<file path="src/rtl/ysyx_24090012_axi_arbiter.sv">
// Two-master / one-slave AXI4 arbiter: IFU (m0, read-only) and LSU (m1, read/write)
// share io_master one whole transaction at a time, with round-robin grants.
module ysyx_24090012_axi_arbiter #(
  parameter int ID_W = 4
) (
  input  logic            clock,
  input  logic            reset,
  // IFU read
  input  logic            m0_arvalid,
  output logic            m0_arready,
  input  logic [31:0]     m0_araddr,
  input  logic [ID_W-1:0] m0_arid,
  input  logic [7:0]      m0_arlen,
  input  logic [2:0]      m0_arsize,
  input  logic [1:0]      m0_arburst,
  output logic            m0_rvalid,
  input  logic            m0_rready,
  output logic [31:0]     m0_rdata,
  output logic [1:0]      m0_rresp,
  output logic [ID_W-1:0] m0_rid,
  output logic            m0_rlast,
  // LSU read
  input  logic            m1_arvalid,
  output logic            m1_arready,
  input  logic [31:0]     m1_araddr,
  input  logic [ID_W-1:0] m1_arid,
  input  logic [7:0]      m1_arlen,
  input  logic [2:0]      m1_arsize,
  input  logic [1:0]      m1_arburst,
  output logic            m1_rvalid,
  input  logic            m1_rready,
  output logic [31:0]     m1_rdata,
  output logic [1:0]      m1_rresp,
  output logic [ID_W-1:0] m1_rid,
  output logic            m1_rlast,
  // LSU write
  input  logic            m1_awvalid,
  output logic            m1_awready,
  input  logic [31:0]     m1_awaddr,
  input  logic [ID_W-1:0] m1_awid,
  input  logic [7:0]      m1_awlen,
  input  logic [2:0]      m1_awsize,
  input  logic [1:0]      m1_awburst,
  input  logic            m1_wvalid,
  output logic            m1_wready,
  input  logic [31:0]     m1_wdata,
  input  logic [3:0]      m1_wstrb,
  input  logic            m1_wlast,
  output logic            m1_bvalid,
  input  logic            m1_bready,
  output logic [1:0]      m1_bresp,
  output logic [ID_W-1:0] m1_bid,
  // shared slave-facing port
  output logic            io_master_arvalid,
  input  logic            io_master_arready,
  output logic [31:0]     io_master_araddr,
  output logic [ID_W-1:0] io_master_arid,
  output logic [7:0]      io_master_arlen,
  output logic [2:0]      io_master_arsize,
  output logic [1:0]      io_master_arburst,
  input  logic            io_master_rvalid,
  output logic            io_master_rready,
  input  logic [31:0]     io_master_rdata,
  input  logic [1:0]      io_master_rresp,
  input  logic [ID_W-1:0] io_master_rid,
  input  logic            io_master_rlast,
  output logic            io_master_awvalid,
  input  logic            io_master_awready,
  output logic [31:0]     io_master_awaddr,
  output logic [ID_W-1:0] io_master_awid,
  output logic [7:0]      io_master_awlen,
  output logic [2:0]      io_master_awsize,
  output logic [1:0]      io_master_awburst,
  output logic            io_master_wvalid,
  input  logic            io_master_wready,
  output logic [31:0]     io_master_wdata,
  output logic [3:0]      io_master_wstrb,
  output logic            io_master_wlast,
  input  logic            io_master_bvalid,
  output logic            io_master_bready,
  input  logic [1:0]      io_master_bresp,
  input  logic [ID_W-1:0] io_master_bid,
  // debug
  output logic [1:0]      arb_state,
  output logic            arb_owner
);

  typedef enum logic [1:0] {IDLE = 2'd0, RD = 2'd1, WR = 2'd2} state_t;

  state_t state_q, state_d;
  logic   owner_q, owner_d;
  logic   last_q, last_d;
  logic   req0, req1, grant;
  logic   rd, wr;

  always_ff @(posedge clock) begin
    if (reset) begin
      state_q <= IDLE;
      owner_q <= 1'b0;
      last_q  <= 1'b0;
    end else begin
      state_q <= state_d;
      owner_q <= owner_d;
      last_q  <= last_d;
    end
  end

  assign req0 = m0_arvalid;
  assign req1 = m1_arvalid | m1_awvalid;

  always_comb begin
    state_d = state_q;
    owner_d = owner_q;
    last_d  = last_q;
    grant   = 1'b0;
    case (state_q)
      IDLE: if (req0 | req1) begin
        // Tie goes to whoever was not granted last; last resets to 0 so LSU wins first.
        grant   = (req0 & req1) ? ~last_q : req1;
        owner_d = grant;
        last_d  = grant;
        state_d = (grant & m1_awvalid) ? WR : RD;
      end
      RD: if (io_master_rvalid & io_master_rready & io_master_rlast) state_d = IDLE;
      WR: if (io_master_bvalid & io_master_bready) state_d = IDLE;
      default: state_d = IDLE;
    endcase
  end

  assign rd = (state_q == RD);
  assign wr = (state_q == WR);

  // Read path: owner's AR/R wired straight through, non-owner held off.
  assign io_master_arvalid = rd & (owner_q ? m1_arvalid : m0_arvalid);
  assign io_master_araddr  = owner_q ? m1_araddr  : m0_araddr;
  assign io_master_arid    = owner_q ? m1_arid    : m0_arid;
  assign io_master_arlen   = owner_q ? m1_arlen   : m0_arlen;
  assign io_master_arsize  = owner_q ? m1_arsize  : m0_arsize;
  assign io_master_arburst = owner_q ? m1_arburst : m0_arburst;
  assign io_master_rready  = rd & (owner_q ? m1_rready : m0_rready);

  assign m0_arready = rd & ~owner_q & io_master_arready;
  assign m1_arready = rd &  owner_q & io_master_arready;
  assign m0_rvalid  = rd & ~owner_q & io_master_rvalid;
  assign m1_rvalid  = rd &  owner_q & io_master_rvalid;
  assign m0_rdata   = io_master_rdata;
  assign m0_rresp   = io_master_rresp;
  assign m0_rid     = io_master_rid;
  assign m0_rlast   = io_master_rlast;
  assign m1_rdata   = io_master_rdata;
  assign m1_rresp   = io_master_rresp;
  assign m1_rid     = io_master_rid;
  assign m1_rlast   = io_master_rlast;

  // Write path: only the LSU ever owns WR; AW and W complete independently.
  assign io_master_awvalid = wr & m1_awvalid;
  assign io_master_awaddr  = m1_awaddr;
  assign io_master_awid    = m1_awid;
  assign io_master_awlen   = m1_awlen;
  assign io_master_awsize  = m1_awsize;
  assign io_master_awburst = m1_awburst;
  assign io_master_wvalid  = wr & m1_wvalid;
  assign io_master_wdata   = m1_wdata;
  assign io_master_wstrb   = m1_wstrb;
  assign io_master_wlast   = m1_wlast;
  assign io_master_bready  = wr & m1_bready;

  assign m1_awready = wr & io_master_awready;
  assign m1_wready  = wr & io_master_wready;
  assign m1_bvalid  = wr & io_master_bvalid;
  assign m1_bresp   = io_master_bresp;
  assign m1_bid     = io_master_bid;

  assign arb_state = state_q;
  assign arb_owner = owner_q;

endmodule

</file>
<file path="config.mk">
export PLATFORM = ihp-sg13g2
export DESIGN_NAME = ysyx_24090012_axi_arbiter
export DESIGN_NICKNAME = d
export VERILOG_FILES = /design/src/rtl/ysyx_24090012_axi_arbiter.sv
export SDC_FILE = /design/constraint.sdc
export NUM_CORES = 1
export LEC_CHECK = 0
export BUFFER_PORTS_ARGS = -buffer_cell sg13g2_buf_2
export CELL_PAD_IN_SITES_DETAIL_PLACEMENT = 0
export CELL_PAD_IN_SITES_GLOBAL_PLACEMENT = 2
export CORE_AREA = 22 22 194 197
export DETAILED_ROUTE_END_ITERATION = 10
export DIE_AREA = 0 0 216 219
export HOLD_SLACK_MARGIN = 0.02
export MAX_ROUTING_LAYER = Metal4
export PLACE_DENSITY = 0.95
export SLEW_MARGIN = 0
export SYNTH_ARGS = -nofsm -noshare
export SYNTH_HDL_FRONTEND = slang
export SYNTH_SLANG_ARGS = --single-unit
</file>
<file path="constraint.sdc">
create_clock -name clock -period 0.8 [get_ports clock]
set_clock_uncertainty 0.2 [all_clocks]
set_input_delay 0.12 -clock clock [delete_from_list [all_inputs] [get_ports clock]]
set_output_delay 0.12 -clock clock [all_outputs]
set_load 0.02 [all_outputs]
</file>
==> impl_metrics.ini <==
[cells_and_area]
post_layout_nonfiller_instances = 302
finish.net_count = 546
areaGrowthSynthToFinish_pct = 60.16
number_of_diodes_added_for_antenna_fixing = 0
fillCellCount = 2211
finalCoreUtilization = 0.1555
drive_gt1_frac = 0.8974

[pwr]
power_internal_mw = 1.823
comb_power_share = 0.767
clock_power_share = 0.135
seq_power_share = 0.097
swShare = 0.2941
power.leakage_nw = 1631
power_density_nw_per_um2 = 556.4
power.switching_uw = 760.4
ir_worst_vdd_v = 0.004832
total_power_mw = 2.585

[route]
vias = 1651
route.detailed.wl_per_inst_um = 48.85
drt_wl_total_mm = 14.75
avgViaCountPerCell = 5.467
drtIter0Drc = 56
detailed_route_drc_error_count = 0
dr.pass1.iters = 4
postRouteAntennaNets = 0

[worst_setup_path]
timing.critical_path.cells = buf_1, buf_8, mux2_2, buf_2
crit_arrival_ns = 0.83
critical_path_buf_inv_count = 3
cp-start-kind = flop
critPathTopFamily = buffers and inverters
crit_path_max_cell_delay_ns = 0.24
crit_path_max_fanout = 6
worst-setup-path-type = flop to output port
critical_path_required_ns = 0.48
worst_path_max_delay_cell = sg13g2_dfrbpq_2
worstSetupEndpointType = output port

[floorplanning]
design.core.area_sq_um = 29880
chipWidth_um = 216
num_tap_cells = 0
starting_density = 0.09710
num_rows = 46
dieArea_sq_um = 47300
die_y_um = 219
floorplan.io_pins = 477

[cts]
cts_max_level = 1
cts.clk_slew.worst_paths_ns = 0.02
tritoncts = built
clock_root_buffer_master = sg13g2_buf_8
clock_tree.buffer_depth = 2
tritoncts.num_buffers = 3
clock_latency_ns = 0.12
cts.sink_count = 3

[timing]
count_of_final_hold_check_violations = 2
rsz0062_at_grt = yes
layout_worst_path_cycle_share = 1.441
achievable-frequency_ghz = 0.8675
timing.final.crit_period_ns = 1.153
worst-slew-pin-transition_ns = 0.1205
hold_ws_ns = -0.04299
fanout_violations = 0
slew-limit-headroom = 0.9519
timing_max_transition_violations_final = 0
timing.setup.tns_ns = -20.48
setup_viol = 67
final.setup.worst_slack_ns = -0.3527

[grt]
vias_in_the_first_global_route = 1924
gr-usage-all-layers = 0.05422
grt_remaining_overflow = 0
grt_first_pass_wirelength_mm = 19.06
grt_start_max_net_pins = 9
antenna_found_initial = 0

[flow_run]
max_cap_viol_count = 0

[outcome]
outcome = complete, but fails checks
violations = negative hold slack, negative setup slack

[synthesis]
synth.lib_cells_used.distinct = 20
yosysWarnings = 1
synthesis.area_sq_um = 2901
syn-instance-count = 264
syn_area_per_cell_sq_um = 10.99
synth.yosys.seq_area_share = 0.05066
number_of_synthesized_register_bits = 3

[placement]
globalplace.congestion = 0.7339
io_buffer_count = 178
numPlacedInstances = 287
detailedPlacementHpwl_mm = 13.05

[min_path]
hold_path.class = input port to flop
## power groups by stage
stage	clock (mW)	sequential (mW)	combinational, mW
global placement	0	0.249	1.34
global route	0.372	0.256	2.09
finish	0.350	0.252	1.98
CTS	0.354	0.254	1.97
floorplan	0	0.261	1.26
detailed placement	0	0.250	1.34
## synthesized netlist by cell type
library cell | n | share of area
sg13g2_and2_1 | 8 | 0.025
sg13g2_and3_1 | 2 | 0.0088
sg13g2_dfrbpq_1 | 3 | 0.051
sg13g2_nor3_1 | 3 | 0.0094
sg13g2_buf_1 | 170 | 0.43
sg13g2_a21oi_1 | 2 | 0.0063
sg13g2_nand2_2 | 1 | 0.0038
sg13g2_nand2_1 | 2 | 0.0050
sg13g2_tiehi | 1 | 0.0025
sg13g2_o21ai_1 | 1 | 0.0031
sg13g2_nand2b_1 | 2 | 0.0063
sg13g2_inv_1 | 1 | 0.0019
sg13g2_nor2_1 | 4 | 0.010
sg13g2_nor2b_2 | 1 | 0.0044
sg13g2_nor2b_1 | 2 | 0.0063
sg13g2_mux2_1 | 51 | 0.32
sg13g2_buf_16 | 6 | 0.094
sg13g2_nor4_2 | 1 | 0.0075
sg13g2_or2_1 | 2 | 0.0063
sg13g2_a221oi_1 | 1 | 0.0050
## cell usage in the layout (no fill, tap or decap), types with 2 or more instances in the layout
cell type / count
sg13g2_inv_1: 2
sg13g2_buf_16: 7
sg13g2_and3_1: 2
sg13g2_dfrbpq_2: 3
sg13g2_and2_2: 8
sg13g2_buf_8: 64
sg13g2_nor2_2: 2
sg13g2_buf_1: 10
sg13g2_nand2_1: 2
sg13g2_nor2b_2: 2
sg13g2_buf_2: 129
sg13g2_tiehi: 3
sg13g2_nor2_1: 2
sg13g2_nor3_2: 3
sg13g2_mux2_1: 2
sg13g2_mux2_2: 49
sg13g2_nand2b_1: 2
sg13g2_or2_1: 2
## worst paths after layout
check	start	endpoint	slack (ns)	cells past startpoint
worst min-delay path	reset	last_q$_SDFFE_PP0P_	-0.04	2
worst min register to register	arb_state[1]$_SDFFE_PP0P_	arb_state[0]$_SDFFE_PP0P_	0.21	3
worst max register to register	last_q$_SDFFE_PP0P_	arb_state[1]$_SDFFE_PP0P_	-0.28	6
worst max-delay path	last_q$_SDFFE_PP0P_	io_master_arsize[1]	-0.35	4
## area by class of cell
cell class / instances / area (sq um) / share of cell area
Clock inverter: 1 / 5.443 / 0.001171
Clock buffer: 3 / 70.76 / 0.01523
Tie cell: 3 / 21.77 / 0.004686
Sequential cell: 3 / 152.4 / 0.03280
Inverter: 1 / 5.443 / 0.001171
Timing Repair Buffer: 208 / 3014 / 0.6486
Multi-Input combinational cell: 83 / 1377 / 0.2964
## sequential cells by signal (all words and copies together) (netlist names)
signal,flops
last_q,1
arb_state,2
## per-layer routing
metal | wire (um) | track usage | part of all wire
Metal5 | 0 | - | 0
Metal4 | 78 | 0.001510 | 0.0053
Metal3 | 7401 | 0.07275 | 0.50
Metal2 | 7271 | 0.08248 | 0.49
## stage by stage
stage / setup WS [ns] / instance area, sq um
after global placement: -0.2709 / 3429
after CTS: -0.3823 / 4592
after floorplan: -0.1384 / 3052
final: -0.3527 / 4647
after global routing: -0.4076 / 4647
after detailed placement: -0.2834 / 3429
## logic make-up (layout without fill, tap and decap cells)
family | after synthesis | after routing | share of synthesized area
other cells | 1 | 3 | 0.002502
buf+inv | 177 | 213 | 0.5210
flops | 3 | 3 | 0.05066
mux | 51 | 51 | 0.3189
simple gates | 28 | 28 | 0.09256
compound gates | 4 | 4 | 0.01438
## timing repair
item                                    4_1_cts  5_1_grt
pin swaps                                     6        3
setup buffers                                10        1
resized for setup                            80        7
endpoints found under the setup margin       67       67
endpoints found under the hold margin         3        2
Note: power is estimated with default switching activity, not from simulation.
